The PDK used here is ASAP7 with modified .lib files: the timing, capacitance and power values were changed, while the .lef, .gds and wire RC files are unchanged. All results below are for the modified .lib, and differ from what the original PDK gives.

==> src/rtl/io_input_conditioner.sv <==
// Board input conditioning: per-bit synchroniser + debouncer, then a sticky
// button-press latch and saturating press counter on the processor IO bus.

module io_debounce_bit #(
  parameter int DEBOUNCE_CYCLES = 100000,
  parameter int CNT_W           = 17
) (
  input  logic clk,
  input  logic rst,
  input  logic raw,
  output logic clean
);
  localparam logic [CNT_W-1:0] CNT_LAST = CNT_W'(DEBOUNCE_CYCLES - 1);

  logic             s1, s2;
  logic [CNT_W-1:0] cnt;

  always_ff @(posedge clk) begin
    if (rst) begin
      s1    <= 1'b0;
      s2    <= 1'b0;
      cnt   <= '0;
      clean <= 1'b0;
    end else begin
      s1 <= raw;
      s2 <= s1;
      // any cycle agreeing with the clean value restarts the qualification
      if (s2 == clean) begin
        cnt <= '0;
      end else if (cnt == CNT_LAST) begin
        clean <= s2;
        cnt   <= '0;
      end else begin
        cnt <= cnt + CNT_W'(1);
      end
    end
  end
endmodule

module io_input_conditioner #(
  parameter int N_BTN           = 5,
  parameter int N_SW            = 16,
  parameter int DEBOUNCE_CYCLES = 100000,
  parameter int CNT_W           = 17
) (
  input  logic             clk,
  input  logic             rst,
  input  logic [N_BTN-1:0] btn_raw,
  input  logic [N_SW-1:0]  sw_raw,
  output logic [N_BTN-1:0] btn_clean,
  output logic [N_SW-1:0]  sw_clean,
  input  logic [31:0]      io_addr,
  input  logic [31:0]      io_wr_val,
  input  logic             io_write_en,
  input  logic             io_read_en,
  output logic [31:0]      io_rd_val,
  output logic             io_hit
);
  localparam int          NT         = N_BTN + N_SW;
  localparam logic [31:0] ADDR_PRESS = 32'h0002_000C;
  localparam logic [31:0] ADDR_CNT   = 32'h0002_0010;

  typedef struct packed {
    logic [31:0] addr;
    logic [31:0] wdata;
    logic        we;
  } io_req_t;

  io_req_t req;
  assign req = '{addr: io_addr, wdata: io_wr_val, we: io_write_en};

  logic [NT-1:0] raw_all, clean_all;
  assign raw_all = {sw_raw, btn_raw};

  genvar i;
  generate
    for (i = 0; i < NT; i++) begin : g_db
      io_debounce_bit #(
        .DEBOUNCE_CYCLES(DEBOUNCE_CYCLES),
        .CNT_W          (CNT_W)
      ) u_db (
        .clk  (clk),
        .rst  (rst),
        .raw  (raw_all[i]),
        .clean(clean_all[i])
      );
    end
  endgenerate

  assign btn_clean = clean_all[N_BTN-1:0];
  assign sw_clean  = clean_all[NT-1:N_BTN];

  logic [N_BTN-1:0] btn_prev, press, rise, clr;
  logic [7:0]       press_cnt;
  logic             wr_press, wr_cnt;

  assign rise     = btn_clean & ~btn_prev;
  assign wr_press = req.we && (req.addr == ADDR_PRESS);
  assign wr_cnt   = req.we && (req.addr == ADDR_CNT);
  assign clr      = wr_press ? req.wdata[N_BTN-1:0] : '0;

  always_ff @(posedge clk) begin
    if (rst) begin
      btn_prev  <= '0;
      press     <= '0;
      press_cnt <= '0;
    end else begin
      btn_prev <= btn_clean;
      // OR-ing rise after the clear lets a new press beat a same-cycle W1C
      press    <= (press & ~clr) | rise;
      if (wr_cnt)
        press_cnt <= '0;
      else if ((|rise) && (press_cnt != 8'hFF))
        press_cnt <= press_cnt + 8'd1;
    end
  end

  always_comb begin
    io_rd_val = '0;
    io_hit    = 1'b0;
    if (req.addr == ADDR_PRESS) begin
      io_rd_val[N_BTN-1:0] = press;
      io_hit               = 1'b1;
    end else if (req.addr == ADDR_CNT) begin
      io_rd_val[7:0] = press_cnt;
      io_hit         = 1'b1;
    end
  end

  // reads are decoded purely from the address; the strobe carries no state
  logic unused_ok;
  assign unused_ok = ^{io_read_en, req};
endmodule

==> config.mk <==
export PLATFORM = asap7
export DESIGN_NAME = io_input_conditioner
export DESIGN_NICKNAME = d
export VERILOG_FILES = /design/src/rtl/io_input_conditioner.sv
export SDC_FILE = /design/constraint.sdc
export NUM_CORES = 1
export LEC_CHECK = 0
export ABC_AREA = 1
export BUFFER_PORTS_ARGS = -buffer_cell BUFx2_ASAP7_75t_R
export CORE_MARGIN = 2.5
export CORE_UTILIZATION = 60
export CORNER = WC
export CTS_BUF_LIST = BUFx16f_ASAP7_75t_R
export DETAILED_ROUTE_END_ITERATION = 6
export GPL_TIMING_DRIVEN = 0
export PLACE_DENSITY = 0.81
export RECOVER_POWER = 25
export SYNTH_ARGS = -nofsm -noshare
export SYNTH_HDL_FRONTEND = slang
export SYNTH_SLANG_ARGS = --single-unit
export WC_NLDM_LIB_FILES = /design/modified/asap7sc7p5t_AO_RVT_SS_nldm_211120.lib /design/modified/asap7sc7p5t_INVBUF_RVT_SS_nldm_220122.lib /design/modified/asap7sc7p5t_OA_RVT_SS_nldm_211120.lib /design/modified/asap7sc7p5t_SIMPLE_RVT_SS_nldm_211120.lib /design/modified/asap7sc7p5t_SEQ_RVT_SS_nldm_220123.lib
==> constraint.sdc <==
# times in ps, capacitances in fF
create_clock -name clk -period 1160 [get_ports clk]
set_input_delay 58 -clock clk [delete_from_list [all_inputs] [get_ports clk]]
set_output_delay 58 -clock clk [all_outputs]
set_load 1 [all_outputs]
==> asap7_excerpts/config.mk <==
# Some lines of asap7/config.mk
# The design's config.mk overrides what is set with ?=.
export DONT_USE_CELLS          = *x1p*_ASAP7* *xp*_ASAP7*
export DONT_USE_CELLS          += SDF* ICG*
export IO_PLACER_H             ?= M4
export IO_PLACER_V             ?= M5
export MIN_ROUTING_LAYER       ?= M2
export MIN_CLK_ROUTING_LAYER   ?= M4
export MAX_ROUTING_LAYER       ?= M7
==> asap7_excerpts/tech.lef <==
# Some lines of asap7/lef/asap7_tech_1x_201209.lef
LAYER M1
  TYPE ROUTING ;
  DIRECTION VERTICAL ;
  PITCH 0.036 ;
  WIDTH 0.018 ;
END M1
LAYER M2
  TYPE ROUTING ;
  DIRECTION HORIZONTAL ;
  WIDTH 0.018 ;
  PITCH 0.045 0.036 ;
END M2
LAYER M3
  TYPE ROUTING ;
  DIRECTION VERTICAL ;
  PITCH 0.036 ;
  WIDTH 0.018 ;
END M3
LAYER M4
  TYPE ROUTING ;
  DIRECTION HORIZONTAL ;
  PITCH 0.048 ;
  WIDTH 0.024 ;
END M4
LAYER M5
  TYPE ROUTING ;
  DIRECTION VERTICAL ;
  PITCH 0.048 ;
  WIDTH 0.024 ;
END M5
LAYER M6
  TYPE ROUTING ;
  DIRECTION HORIZONTAL ;
  PITCH 0.064 ;
  WIDTH 0.032 ;
END M6
LAYER M7
  TYPE ROUTING ;
  DIRECTION VERTICAL ;
  PITCH 0.064 ;
  WIDTH 0.032 ;
  TYPE ROUTING ;
  DIRECTION VERTICAL ;
END M7
# Some lines of asap7/lef/asap7sc7p5t_28_R_1x_220121a.lef
SITE asap7sc7p5t
  CLASS CORE ;
  SIZE 0.054 BY 0.270 ;
END asap7sc7p5t
==> asap7_excerpts/setRC.tcl <==
# Some lines of asap7/setRC.tcl
# Resistance in kohm and capacitance in fF, per um of wire. Final timing uses extracted values instead.
set_layer_rc -layer M2 -resistance 4.62311E-02 -capacitance 1.84542E-01
set_layer_rc -layer M3 -resistance 3.63251E-02 -capacitance 1.53955E-01
set_layer_rc -layer M4 -resistance 2.03083E-02 -capacitance 1.89434E-01
set_layer_rc -layer M5 -resistance 1.93005E-02 -capacitance 1.71593E-01
set_layer_rc -layer M6 -resistance 1.18619E-02 -capacitance 1.76146E-01
set_layer_rc -layer M7 -resistance 1.25311E-02 -capacitance 1.47030E-01
set_wire_rc -signal -resistance 3.23151E-02 -capacitance 1.73323E-01
set_wire_rc -clock -resistance 5.13971E-02 -capacitance 1.44549E-01
==> asap7_excerpts/modified/cells.lib <==
/* Modified .lib (not the original ASAP7 values) */
/* An excerpt, not the whole library; the values are the modified ones that the flow read. It holds,
   for a selection of cell families, the type with the most total area after synthesis of the first
   run. It also covers part of the worst setup path after synthesis of the first run. Delay tables
   are given for some arcs of that path, cut to the rows and columns near its slews and loads. The
   other tables are samples, cut to their first index points. Units and nominal conditions, the same
   in each file, are given once. Everything else is left out. */
/* /design/modified/asap7sc7p5t_AO_RVT_SS_nldm_211120.lib (modified) */
library (asap7sc7p5t_AO_RVT_SS_nldm_211120) {
  delay_model : table_lookup;
  capacitive_load_unit (1,ff);
  leakage_power_unit : "1pW";
  time_unit : "1ps";
  voltage_unit : "1V";
  nom_voltage : 0.63;
  lu_table_template (delay_template_7x7_x1) {
    variable_1 : input_net_transition;
    variable_2 : total_output_net_capacitance;
  }
  power_lut_template (power_template_7x7_x1) {
    variable_1 : input_transition_time;
    variable_2 : total_output_net_capacitance;
  }
  cell (AOI21x1_ASAP7_75t_R) {
    area : 0.11664;
    leakage_power () {
      value : 1917.3;
    }
    pin (Y) {
      direction : output;
      function : "(!A1 * !B) + (!A2 * !B)";
      timing () {
        related_pin : "A1";
        timing_sense : negative_unate;
        timing_type : combinational;
        cell_rise (delay_template_7x7_x1) {
          index_1 ("10, 20, 40, 80");
          index_2 ("2.88, 5.76");
          values ( \
            "21.7565, 35.1631", \
            "23.5672, 37.0528", \
            "27.0367, 40.6116", \
            "33.0156, 47.9382" \
          );
        }
      }
      internal_power () {
        related_pin : "B";
        when : "(!A1 * !A2)";
        rise_power (power_template_7x7_x1) {
          index_1 ("5, 10");
          index_2 ("0.36, 0.72");
          values ( \
            "0.164535, 0.166549", \
            "0.161699, 0.162768" \
          );
        }
      }
    }
    pin (A1) {
      direction : input;
      capacitance : 0.967683;
    }
    pin (A2) {
      direction : input;
      capacitance : 0.832231;
    }
    pin (B) {
      direction : input;
      capacitance : 1.00237;
    }
  }
}
/* /design/modified/asap7sc7p5t_INVBUF_RVT_SS_nldm_220122.lib (modified) */
library (asap7sc7p5t_INVBUF_RVT_SS_nldm_211120) {
  lu_table_template (delay_template_7x7_x1) {
    variable_1 : input_net_transition;
    variable_2 : total_output_net_capacitance;
  }
  cell (BUFx2_ASAP7_75t_R) {
    area : 0.0729;
    leakage_power () {
      value : 1640.73;
    }
    pin (Y) {
      direction : output;
      function : "A";
    }
    pin (A) {
      direction : input;
      capacitance : 0.552085;
    }
  }
  cell (BUFx6f_ASAP7_75t_R) {
    area : 0.1458;
    pin (Y) {
      direction : output;
      function : "A";
      timing () {
        related_pin : "A";
        timing_sense : positive_unate;
        timing_type : combinational;
        cell_rise (delay_template_7x7_x1) {
          index_1 ("40, 80");
          index_2 ("2.88, 5.76, 11.52");
          values ( \
            "35.6204, 39.6886, 47.0566", \
            "45.7399, 50.0201, 57.4927" \
          );
        }
      }
    }
    pin (A) {
      direction : input;
      capacitance : 1.21997;
    }
  }
  cell (INVx1_ASAP7_75t_R) {
    area : 0.04374;
    leakage_power () {
      value : 608.156;
    }
    pin (Y) {
      direction : output;
      function : "!A";
      timing () {
        related_pin : "A";
        timing_sense : negative_unate;
        timing_type : combinational;
        cell_fall (delay_template_7x7_x1) {
          index_1 ("20, 40, 80");
          index_2 ("1.44, 2.88");
          values ( \
            "14.3285, 20.1347", \
            "19.5328, 26.4971", \
            "26.7716, 36.5431" \
          );
        }
      }
    }
    pin (A) {
      direction : input;
      capacitance : 0.4688;
    }
  }
}
/* /design/modified/asap7sc7p5t_OA_RVT_SS_nldm_211120.lib (modified) */
library (asap7sc7p5t_OA_RVT_SS_nldm_211120) {
  lu_table_template (delay_template_7x7_x1) {
    variable_1 : input_net_transition;
    variable_2 : total_output_net_capacitance;
  }
  cell (OAI21x1_ASAP7_75t_R) {
    area : 0.11664;
    leakage_power () {
      value : 3016.55;
    }
    pin (Y) {
      direction : output;
      function : "(!A1 * !A2) + (!B)";
      timing () {
        related_pin : "A1";
        timing_sense : negative_unate;
        timing_type : combinational;
        cell_rise (delay_template_7x7_x1) {
          index_1 ("5, 10, 20");
          index_2 ("0.72, 1.44, 2.88");
          values ( \
            "11.6363, 15.237, 22.3278", \
            "12.7226, 16.3062, 23.448", \
            "15.0523, 18.6449, 25.7997" \
          );
        }
      }
    }
    pin (A1) {
      direction : input;
      capacitance : 1.05909;
    }
    pin (A2) {
      direction : input;
      capacitance : 0.900598;
    }
    pin (B) {
      direction : input;
      capacitance : 1.20259;
    }
  }
}
/* /design/modified/asap7sc7p5t_SIMPLE_RVT_SS_nldm_211120.lib (modified) */
library (asap7sc7p5t_SIMPLE_RVT_SS_nldm_211120) {
  lu_table_template (delay_template_7x7_x1) {
    variable_1 : input_net_transition;
    variable_2 : total_output_net_capacitance;
  }
  power_lut_template (power_template_7x7_x1) {
    variable_1 : input_transition_time;
    variable_2 : total_output_net_capacitance;
  }
  cell (AND3x1_ASAP7_75t_R) {
    area : 0.08748;
    leakage_power () {
      value : 2005.37;
    }
    pin (Y) {
      direction : output;
      function : "(A * B * C)";
    }
    pin (A) {
      direction : input;
      capacitance : 0.449908;
    }
    pin (B) {
      direction : input;
      capacitance : 0.419129;
    }
    pin (C) {
      direction : input;
      capacitance : 0.418481;
    }
  }
  cell (AND3x4_ASAP7_75t_R) {
    area : 0.20412;
    pin (Y) {
      direction : output;
      function : "(A * B * C)";
      timing () {
        related_pin : "A";
        timing_sense : positive_unate;
        timing_type : combinational;
        cell_rise (delay_template_7x7_x1) {
          index_1 ("20, 40");
          index_2 ("2.88, 5.76, 11.52");
          values ( \
            "38.2629, 44.4355, 54.7616", \
            "44.1625, 50.3648, 60.7978" \
          );
        }
      }
    }
    pin (A) {
      direction : input;
      capacitance : 0.762314;
    }
    pin (B) {
      direction : input;
      capacitance : 0.727865;
    }
    pin (C) {
      direction : input;
      capacitance : 0.753991;
    }
  }
  cell (NAND2x1_ASAP7_75t_R) {
    area : 0.08748;
    leakage_power () {
      value : 836.318;
    }
    pin (Y) {
      direction : output;
      function : "(!A) + (!B)";
      timing () {
        related_pin : "B";
        timing_sense : negative_unate;
        timing_type : combinational;
        cell_rise (delay_template_7x7_x1) {
          index_1 ("10, 20, 40, 80");
          index_2 ("0.72, 1.44");
          values ( \
            "10.6104, 14.3741", \
            "13.3365, 16.963", \
            "17.5602, 22.3347", \
            "23.3876, 29.8773" \
          );
        }
      }
      internal_power () {
        related_pin : "B";
        rise_power (power_template_7x7_x1) {
          index_1 ("5, 10, 20");
          index_2 ("0.72, 1.44");
          values ( \
            "0.137802, 0.142113", \
            "0.132143, 0.13754", \
            "0.127748, 0.130659" \
          );
        }
      }
    }
    pin (A) {
      direction : input;
      capacitance : 1.11913;
    }
    pin (B) {
      direction : input;
      capacitance : 1.11858;
    }
  }
  cell (NOR2x1_ASAP7_75t_R) {
    area : 0.08748;
    leakage_power () {
      value : 1487.78;
    }
    pin (Y) {
      direction : output;
      function : "(!A * !B)";
    }
    pin (A) {
      direction : input;
      capacitance : 0.789772;
    }
    pin (B) {
      direction : input;
      capacitance : 0.802749;
    }
  }
  cell (NOR2x2_ASAP7_75t_R) {
    area : 0.1458;
    pin (Y) {
      direction : output;
      function : "(!A * !B)";
      timing () {
        related_pin : "A";
        timing_sense : negative_unate;
        timing_type : combinational;
        cell_fall (delay_template_7x7_x1) {
          index_1 ("40, 80, 160");
          index_2 ("1.44, 2.88, 5.76");
          values ( \
            "27.2411, 32.7317, 41.604", \
            "37.5182, 44.8813, 56.9131", \
            "52.1514, 62.1418, 79.2185" \
          );
        }
      }
    }
    pin (A) {
      direction : input;
      capacitance : 1.52051;
    }
    pin (B) {
      direction : input;
      capacitance : 1.61886;
    }
  }
  cell (OR3x1_ASAP7_75t_R) {
    area : 0.08748;
    leakage_power () {
      value : 1874.71;
    }
    pin (Y) {
      direction : output;
      function : "(A) + (B) + (C)";
      timing () {
        related_pin : "A";
        timing_sense : positive_unate;
        timing_type : combinational;
        cell_rise (delay_template_7x7_x1) {
          index_1 ("5, 10");
          index_2 ("0.72, 1.44, 2.88");
          values ( \
            "14.6306, 18.3371, 25.4394", \
            "15.957, 19.6816, 26.8174" \
          );
        }
      }
    }
    pin (A) {
      direction : input;
      capacitance : 0.483278;
    }
    pin (B) {
      direction : input;
      capacitance : 0.449595;
    }
    pin (C) {
      direction : input;
      capacitance : 0.450053;
    }
  }
  cell (TIELOx1_ASAP7_75t_R) {
    area : 0.04374;
    leakage_power () {
      value : 1.57306;
    }
    pin (L) {
      direction : output;
      function : "0";
    }
  }
  cell (XOR2x2_ASAP7_75t_R) {
    area : 0.16038;
    leakage_power () {
      value : 4081.5;
    }
    pin (Y) {
      direction : output;
      function : "(A * !B) + (!A * B)";
      timing () {
        related_pin : "A";
        timing_sense : positive_unate;
        timing_type : combinational;
        when : "!B";
        cell_rise (delay_template_7x7_x1) {
          index_1 ("5, 10");
          index_2 ("1.44, 2.88, 5.76");
          values ( \
            "41.4676, 49.1323, 62.3384", \
            "43.2961, 50.9444, 64.1412" \
          );
        }
      }
    }
    pin (A) {
      direction : input;
      capacitance : 1.04212;
    }
    pin (B) {
      direction : input;
      capacitance : 1.10842;
    }
  }
}
/* /design/modified/asap7sc7p5t_SEQ_RVT_SS_nldm_220123.lib (modified) */
library (asap7sc7p5t_SEQ_RVT_SS_nldm_220123) {
  lu_table_template (delay_template_7x7) {
    variable_1 : input_net_transition;
    variable_2 : total_output_net_capacitance;
  }
  power_lut_template (passive_power_template_7x1) {
    variable_1 : input_transition_time;
  }
  cell (DFFHQNx1_ASAP7_75t_R) {
    area : 0.2916;
    leakage_power () {
      value : 4092.71;
    }
    pin (QN) {
      direction : output;
      function : "IQN";
      timing () {
        related_pin : "CLK";
        timing_sense : non_unate;
        timing_type : rising_edge;
        cell_rise (delay_template_7x7) {
          index_1 ("5, 10");
          index_2 ("1.44, 2.88, 5.76");
          values ( \
            "96.4337, 112.199, 138.799", \
            "98.704, 114.477, 141.072" \
          );
        }
      }
    }
    pin (CLK) {
      direction : input;
      capacitance : 0.473436;
      internal_power () {
        when : "(!D * !QN)";
        fall_power (passive_power_template_7x1) {
          index_1 ("5, 10");
          values ( \
            "0.446789, 0.444707" \
          );
        }
      }
    }
    pin (D) {
      direction : input;
      capacitance : 0.55621;
    }
    ff (IQN,IQNN) {
      clocked_on : "CLK";
      next_state : "!D";
    }
  }
}
# results with the modified .lib
# Word-level counts from Yosys, hierarchy flattened
# Index checks and enable logic that the tools add are counted.
# totals
register_bits	438
wordCells	233
inputBits	89
output_inout_bits	54
# classes
n_bitwise	26
eq_ne	45
reduce_logical	47
addsub	22
n_mux	6
# ops
operator	n
17-bit by 1-bit adder with 17-bit output, second input constant	21
17-bit == test, second input constant	21
32-bit by 18-bit == test with 1-bit output, second input constant	2
3-bit OR reduction	21
2-bit AND reduction	21
1-bit == test	21
1-bit NOT	21
5-bit bitwise AND	2
5-bit 2-to-1 mux	2
5-bit NOT	2
8-bit by 1-bit adder with 8-bit output, second input constant	1
8-bit 2-to-1 mux	1
8-bit != test, second input constant	1
5-bit OR	1
5-bit OR reduction	1
1-bit logical AND	3
3-bit 2-to-1 mux	1
1-bit 2-to-1 mux	2
2-bit OR reduction	1

# Logic depth before layout (Yosys ltp)
# Gate-level depths: netlist of the first run.
# depth
word_depth	6
depth_mapped	10
depth_no_buf	10

# Hierarchy
# Synthesis of the first run repeated with hierarchy kept, for this count alone.
# unflattened
cells_unflattened	2894
hier_area_um2	364.879
# modules_own_cells
module	cells_per_inst	n_inst	area_each_um2
io_debounce_bit	129	21	16.432
io_input_conditioner	185	1	19.814

# Worst setup path before layout of the first run
# Ideal clock, no wire load.
# synth_path
path_kind	register to register
start	register g_db[16].u_db.cnt[0]
end	register g_db[16].u_db.cnt[8]
required_time_ps	1124.3
setup_ps	35.7
path_slack_ps	760.3
period_less_slack_ps	399.7
arrival_ps	364.0
path_buffers	1
path_stages_with_launch	9
cell_sequence	DFFHQNx1 -> NOR2x2 -> NAND2x1 -> INVx1 -> NAND2x1 -> NOR2x1 -> AOI21x1 -> BUFx6f -> AND3x4
# synth_via
elab_chain_cells	2
word_cells_on_any_way	3
# synth_rtl
item	line	rtl
start: declaration	16	logic [CNT_W-1:0] cnt;
start signal: assignment	34	cnt <= cnt + CNT_W'(1);
branches (longest 2 deep; another with 17-bit by 1-bit adder with 17-bit output)	n/a	
# Parallel ways; which one is timed is not known.
# A chain may end at the register's enable or synchronous reset.

# Worst setup path after layout of the first run
# layout_path
start	register g_db[15].u_db.cnt[0]
end	register g_db[15].u_db.cnt[14]
# layout_via
elab_chain_cells	2
word_cells_on_any_way	3
# layout_rtl
item	line
start: declaration	16
start signal: assignment	34
branches (longest 2 deep; another with 17-bit by 1-bit adder with 17-bit output)	n/a
# Parallel ways; which one is timed is not known.

# The excerpt's cells in the synthesized netlist of the first run
# synth_cells_by_type
cell_type	n	area_um2
DFFHQNx1	438	127.721
NAND2x1	296	25.894
AOI21x1	200	23.328
OR3x1	256	22.395
AND3x1	197	17.234
INVx1	312	13.647
OAI21x1	93	10.848
NOR2x1	100	8.748
BUFx2	69	5.030
XOR2x2	22	3.528
BUFx6f	12	1.750
AND3x4	5	1.021
NOR2x2	6	0.875
TIELOx1	1	0.044
other types (22)	405	41.378
all cells	2412	303.439

# Cell delays on the worst setup path before layout of the first run
# Ideal clock, no wire load.
# synth_path_start
path_kind	register to register
launch_clock_arrival_ps	0.0
# synth_path_arcs
cell_type	pins	edges	input_slew_ps	fanout	output_load_fF	arc_delay_ps
DFFHQNx1	CLK to QN	rise to rise	0.0	4	3.45	115.2
NOR2x2	A to Y	rise to fall	83.7	4	3.48	48.2
NAND2x1	A to Y	fall to rise	48.4	1	0.47	20.5
INVx1	A to Y	rise to fall	20.3	3	2.69	19.5
NAND2x1	B to Y	fall to rise	25.2	1	0.77	14.7
NOR2x1	A to Y	rise to fall	27.6	3	2.29	32.7
AOI21x1	A1 to Y	fall to rise	38.1	7	3.90	31.5
BUFx6f	A to Y	rise to rise	48.3	10	8.64	45.5
AND3x4	A to Y	rise to rise	29.9	1	0.56	36.2
# synth_path_end
arrival_ps	364.0
required_time_ps	1124.3
path_slack_ps	760.3

# results with the modified .lib
==> results.json, run 1 <==
{
  "avgSynthCellArea_um2": 0.126,
  "area_delta_synth_final_pct": 8.75,
  "h-tree-depth": 1,
  "row_count": 82,
  "ys_ff_latch": 438,
  "seq_area_um2": 128,
  "drc": 0,
  "coreArea_um2": 496,
  "antenna_cells": 0,
  "grt_pass1_wl_um": 8530,
  "dieArea_um2": 756,
  "drive_gt1_share_pct": 19.1,
  "cts_buffer_depth": 3,
  "rsz0062_at_grt": "false",
  "grt_pass1_vias": 18900,
  "combPwrFrac_pct": 3.4,
  "clk_pin_slew_worst_paths_ps": 26,
  "place_hpwl_um": 3910,
  "status": "finished, final reports clean",
  "synth-main-ff-cell": "DFFHQNx1",
  "max_slew_margin_pct": 54.5,
  "via_per_inst": 7.13,
  "vdd.ir_drop.worst_mv": 0.864,
  "r2r_end": "g_db[15].u_db.cnt[14]$_SDFF_PP0_",
  "seqPwrFrac_pct": 60.7,
  "drt_iter0_drc": 440,
  "fp.dieH_um": 27.5,
  "post-route-period-util_pct": 37.5,
  "crit_type": "flop to flop",
  "fin_skew_ps": 15.9,
  "die-width_um": 27.5,
  "cp-end-kind": "flop",
  "ioPinCount": 143,
  "yosys.cell_types.count": 36,
  "final_cell_mix": "DFFHQNx1, INVx1, NAND2x1, OR3x1, BUFx2",
  "grt_use_total_pct": 8.00,
  "crit_path_start_kind": "flop",
  "finalHoldViolCount": 0,
  "timing.rr.start": "g_db[15].u_db.cnt[0]$_SDFF_PP0_",
  "hp-start": "rst",
  "hold_end": "g_db[15].u_db.cnt[4]$_SDFF_PP0_",
  "clock_latency_ps": 125,
  "multi_input_area_um2": 152,
  "slew_violations": 0,
  "leakage_nw": 4500,
  "p_int_w": 0.000439,
  "postCtsSetupBuffers": 0,
  "synthCells": 2412,
  "clkPwrFrac_pct": 35.9,
  "drt.antenna.violating_nets": 0,
  "drv_cap": 0,
  "crit_arrival_ps": 529,
  "seq_area_frac_synth_pct": 42.1,
  "wl_per_cell_um": 1.83,
  "fmax_ghz": 2.30,
  "cts-root-buf": "BUFx16f",
  "critPathMaxFanout": 10,
  "cts.sinks": 438,
  "yosysWarnings": 1,
  "reg2reg_depth": 8,
  "power.density_nw_per_um2": 1760,
  "gp_congestion": 0.562,
  "start_util_pct": 61.2,
  "dr.pass1.iters": 4,
  "port_buffers": 90,
  "worstHoldPathType": "primary input to flop",
  "rrSetupSlack_ps": 725,
  "cp.required_ps": 1254,
  "setup_viol": 0,
  "power_switching_w": 0.000139,
  "setup.worst_path.start": "g_db[15].u_db.cnt[0]$_SDFF_PP0_",
  "finalWirelength_um": 5110,
  "finalNetCount": 2694,
  "mappedNetlistArea_um2": 303,
  "tightest_slew_ps": 146,
  "tns_ps": 0,
  "numCtsBuffers": 24,
  "swShare_pct": 23.8,
  "cts_tree": "done",
  "whs_path_depth": 6,
  "num_vias": 19900,
  "period_needed_ps": 435,
  "filler_cell_count": 2418,
  "grt_max_degree": 27,
  "grt-ovfl-total": 0,
  "async_reset_ff_share_pct": 0,
  "mostFrequentLayoutCell": "DFFHQNx1",
  "hold_ws_ps": 4.12
}
-- timing repair --
item,in CTS,in global routing
endpoints found under the hold margin,26,0
hold buffers,54,0
gates resized for setup,0,0
-- metrics by stage --
step / cell area [um2] / utilization [%] / worst slack (ps) / std cells / total power, W
detailed placement: 316 / 63.6 / 728 / 2689 / 0.000384
floorplan: 304 / - / 760 / 2435 / 0.000379
CTS: 330 / 66.6 / 715 / 2787 / 0.000585
global route: 330 / 66.5 / 701 / 2787 / 0.000597
global placement: 316 / 63.6 / 733 / 2689 / 0.000384
finish: 330 / 66.5 / 725 / 2787 / 0.000582
-- critical path, cell delays in order, from the launching register on --
cell	delay (ps)
DFFHQNx1	129
NOR2x2	48
NAND3x1	37
INVx1	31
AND3x1	37
AOI21x1	34
BUFx6f	49
INVx1	22
AOI21x1	15
-- worst max path at each step --
stage	endpoint	slack, ps
6_report	g_db[15].u_db.cnt[14]$_SDFF_PP0_	725
3_5_place_dp	g_db[16].u_db.cnt[8]$_SDFF_PP0_	728
4_1_cts	btn_clean[3]	715
5_1_grt	btn_clean[3]	701
2_1_floorplan	g_db[16].u_db.cnt[8]$_SDFF_PP0_	760
3_3_place_gp	g_db[16].u_db.cnt[8]$_SDFF_PP0_	733
-- metal layers --
layer | global-route usage (%) | routed length, um | part of all wire (%)
M4 | 1.96 | 393 | 7.7
M5 | 1.44 | 143 | 2.8
M2 | 18.0 | 1970 | 39
M3 | 17.2 | 2600 | 51
M6 | 0 | 0 | 0
M7 | 0 | 0 | 0
-- cell usage after synthesis (2+ instances only) --
cell      number  area [um2]
DFFHQNx1     438         128
INVx1        312        13.6
NAND2x1      296        25.9
OR3x1        256        22.4
AOI21x1      200        23.3
AND3x1       197        17.2
AND2x2       102        8.92
NOR2x1       100        8.75
OAI21x1       93        10.8
OR4x1         80        8.16
BUFx2         69        5.03
OR2x2         50        4.37
AO21x1        36        3.15
AND4x1        28        2.86
XOR2x2        22        3.53
AOI211x1      20        3.50
BUFx3         17        1.49
OA21x2        16        1.63
NAND3x1       13        2.08
BUFx6f        12        1.75
INVx2         11       0.642
NOR2x2         6       0.875
OR5x1          6       0.700
AND3x4         5        1.02
BUFx4f         5       0.583
OAI22x1        5       0.729
XOR2x1         4       0.700
NAND2x2        3       0.437
AND3x2         2       0.204
NOR3x1         2       0.321
-- state kept, by name (all words and copies together), names as in the netlist --
name             cells
btn_prev             5
press                5
g_db.u_db.s1        21
g_db.u_db.s2        21
g_db.u_db.cnt      357
g_db.u_db.clean     21
press_cnt            8
-- final cells by class --
class / instances / area share (%)
plain buffers: 104 / 2.70
multi-input cells: 1545 / 46.1
flip-flops and latches: 438 / 38.7
clock inverters: 16 / 0.539
well taps: 164 / 1.45
tie cells: 24 / 0.318
clock buffers: 28 / 2.72
inverters: 324 / 4.33
repair buffers: 144 / 3.18
-- kinds of logic after synthesis --
kind of cell | share of synthesized area, %
AO/OA/AOI/OAI | 14.3
buffers and inverters | 7.74
other | 0.0144
XOR/XNOR | 1.39
AND/OR/NAND/NOR | 34.5
flip-flops | 42.1
-- power groups by stage --
stage	sequential, W	combinational, W	clock (W)
2_1_floorplan	0.000365	0.0000139	0
3_3_place_gp	0.000366	0.0000179	0
3_5_place_dp	0.000366	0.0000182	0
4_1_cts	0.000353	0.0000199	0.000212
5_1_grt	0.000353	0.0000210	0.000223
6_report	0.000353	0.0000198	0.000209
Power figures use the tool's default switching activity.
==> inputs of run 2 (changes only) <==
--- a/config.mk
+++ b/config.mk
@@ -8,12 +8,12 @@
 export ABC_AREA = 1
 export BUFFER_PORTS_ARGS = -buffer_cell BUFx2_ASAP7_75t_R
 export CORE_MARGIN = 2.5
-export CORE_UTILIZATION = 60
+export CORE_UTILIZATION = 55
 export CORNER = WC
 export CTS_BUF_LIST = BUFx16f_ASAP7_75t_R
 export DETAILED_ROUTE_END_ITERATION = 6
 export GPL_TIMING_DRIVEN = 0
-export PLACE_DENSITY = 0.81
+export PLACE_DENSITY = 0.78
 export RECOVER_POWER = 25
 export SYNTH_ARGS = -nofsm -noshare
 export SYNTH_HDL_FRONTEND = slang
==> constraint.sdc (replaced) <==
# times in ps, capacitances in fF
create_clock -name clk -period 390 [get_ports clk]
set_input_delay 19.5 -clock clk [delete_from_list [all_inputs] [get_ports clk]]
set_output_delay 19.5 -clock clk [all_outputs]
set_load 1 [all_outputs]
# results with the modified .lib
==> run 2 against run 1 <==
- count of clock-buffer cells in the layout decreased by 3
- routed wire length rose by 1.8%
- total power grew to 2.9 times the previous value
- critical endpoint is now g_db[15].u_db.cnt[7]$_SDFF_PP0_
==> results.json, run 2 (synthesis results as in run 1) <==
{
  "crit_type": "flop to flop",
  "dieArea_um2": 812,
  "preCtsSetupSlack_ps": -27.7,
  "period_needed_ps": 383,
  "slew_violations": 0,
  "port_buffers": 90,
  "die-width_um": 28.5,
  "dr_wl_m4_um": 382,
  "crit_path_start_kind": "flop",
  "cp.required_ps": 489,
  "cts.sinks": 438,
  "setup_viol": 0,
  "combPwrFrac_pct": 3.5,
  "vdd.ir_drop.worst_mv": 2.84,
  "status": "finished, final reports clean",
  "ioPinCount": 143,
  "clkPwrFrac_pct": 35.3,
  "grt_pass1_vias": 19000,
  "drt.antenna.violating_nets": 0,
  "power.density_nw_per_um2": 5030,
  "drt_iter0_drc": 407,
  "post-route-period-util_pct": 98.2,
  "via_per_inst": 6.94,
  "fin_skew_ps": 14.5,
  "finalNetCount": 2815,
  "drc": 0,
  "cts_tree": "done",
  "power_switching_w": 0.000415,
  "area_delta_synth_final_pct": 12.1,
  "seqPwrFrac_pct": 61.2,
  "cts-root-buf": "BUFx16f",
  "mostFrequentLayoutCell": "DFFHQNx1",
  "place_hpwl_um": 3850,
  "p_total_w": 0.00171,
  "p_int_w": 0.00129,
  "max_slew_margin_pct": 55.3,
  "h-tree-depth": 1,
  "dp_cells": 2697,
  "tightest_slew_ps": 143,
  "antenna_cells": 0,
  "cp-end-kind": "flop",
  "cts_buffer_depth": 3,
  "wl_m3_um": 2610,
  "dr.pass1.iters": 4,
  "tns_ps": 0,
  "drive_gt1_share_pct": 23.4,
  "fin_util_pct": 62.5,
  "leakage_nw": 4720,
  "coreArea_um2": 544,
  "gp_congestion": 0.552,
  "num_vias": 20200,
  "clk_pin_slew_worst_paths_ps": 27,
  "start_util_pct": 55.8,
  "row_count": 86,
  "grt_use_total_pct": 7.47,
  "numCtsBuffers": 24,
  "crit_arrival_ps": 482,
  "swShare_pct": 24.3,
  "grt_pass1_wl_um": 8490,
  "finalHoldViolCount": 0,
  "finalWirelength_um": 5200,
  "drv_cap": 0,
  "regMostFlops": "g_db.u_db.cnt",
  "rsz0062_at_grt": "true",
  "fp.dieH_um": 28.5,
  "fin_ws_ps": 6.99,
  "m2Wirelength_um": 2100,
  "fmax_ghz": 2.61,
  "stdcell_count": 2915,
  "wl_per_cell_um": 1.78,
  "clock_latency_ps": 124,
  "grt-ovfl-total": 0,
  "critPathMaxFanout": 6,
  "worstHoldPathType": "primary input to flop",
  "grt_max_degree": 25,
  "final_cell_mix": "DFFHQNx1, BUFx2, INVx1, NAND2x1, OR3x1",
  "largest_register_ff_count": 357
}
run 2: cell count changes in the layout (fill, tap and decap cells not counted), moves of 3 or more:
cell / before / now
BUFx3: 15 / 11
OR4x1: 80 / 77
NOR2x1: 103 / 97
BUFx2: 218 / 328
BUFx6f: 10 / 26
INVx1: 319 / 311
OR4x2: 0 / 3
BUFx16f: 28 / 25
INVx3: 1 / 4
NOR2x2: 3 / 9
INVx2: 15 / 20
AND3x1: 198 / 195
run 2: path summary, 6_finish.rpt:
path	slack (ps)	start	cells past startpoint	endpoint
setup / recovery	7	g_db[15].u_db.cnt[2]$_SDFF_PP0_	7	g_db[15].u_db.cnt[7]$_SDFF_PP0_
setup reg to reg	7	g_db[15].u_db.cnt[2]$_SDFF_PP0_	7	g_db[15].u_db.cnt[7]$_SDFF_PP0_
hold reg to reg	85	g_db[8].u_db.cnt[10]$_SDFF_PP0_	1	g_db[8].u_db.cnt[10]$_SDFF_PP0_
hold / removal	7	sw_raw[2]	5	g_db[7].u_db.s1$_SDFF_PP0_
run 2: layer usage:
| layer | vias to the layer above | track usage [%] | share of wire [%] |
|---|---|---|---|
| M5 | 0 | 0.986 | 2.2 |
| M7 | - | 0 | 0 |
| M3 | 739 | 15.7 | 50 |
| M6 | 0 | 0 | 0 |
| M2 | 10900 | 17.8 | 40 |
| M1 | 8529 | - | - |
| M4 | 97 | 1.43 | 7.3 |
run 2: cell type report:
type	count	area [um2]
Clock buffer	25	8.02
Fill cell	2719	204
Tap cell	172	5.02
Buffer	98	9.14
Tie cell	24	1.05
Timing Repair Buffer	271	20.1
Clock inverter	18	2.07
Multi-Input combinational cell	1545	153
Inverter	324	14.4
Sequential cell	438	128
run 2: timing repair:
item                                    CTS  global route
endpoints found under the hold margin    50             0
endpoints found under the setup margin  106           204
cloned                                    1             5
hold buffers                             93             0
gates resized for setup                  10            38
setup buffers                            35            47
pin swaps                                 8            16
run 2: critical path, cell delays in order, from the launching register on:
cell and delay [ps]:
DFFHQNx1 108, NOR2x1 42, NAND3x1 40, INVx2 20
AND3x2 32, AOI21x1 35, BUFx6f 46, AND3x4 35
run 2: power by group through the flow:
stage	sequential (W)	combinational (W)	clock, W
floorplan	0.00108	0.0000359	0
global placement	0.00108	0.0000478	0
detailed placement	0.00108	0.0000483	0
CTS	0.00105	0.0000578	0.000615
global route	0.00105	0.0000640	0.000645
finish	0.00105	0.0000599	0.000604
run 2: per-stage QoR:
step,area (um2),hold slack [ps]
3_3_place_gp,316,52.8
6_report,340,7.14
2_1_floorplan,304,25.3
3_5_place_dp,316,52.7
5_1_grt,340,2.75
4_1_cts,336,0.440
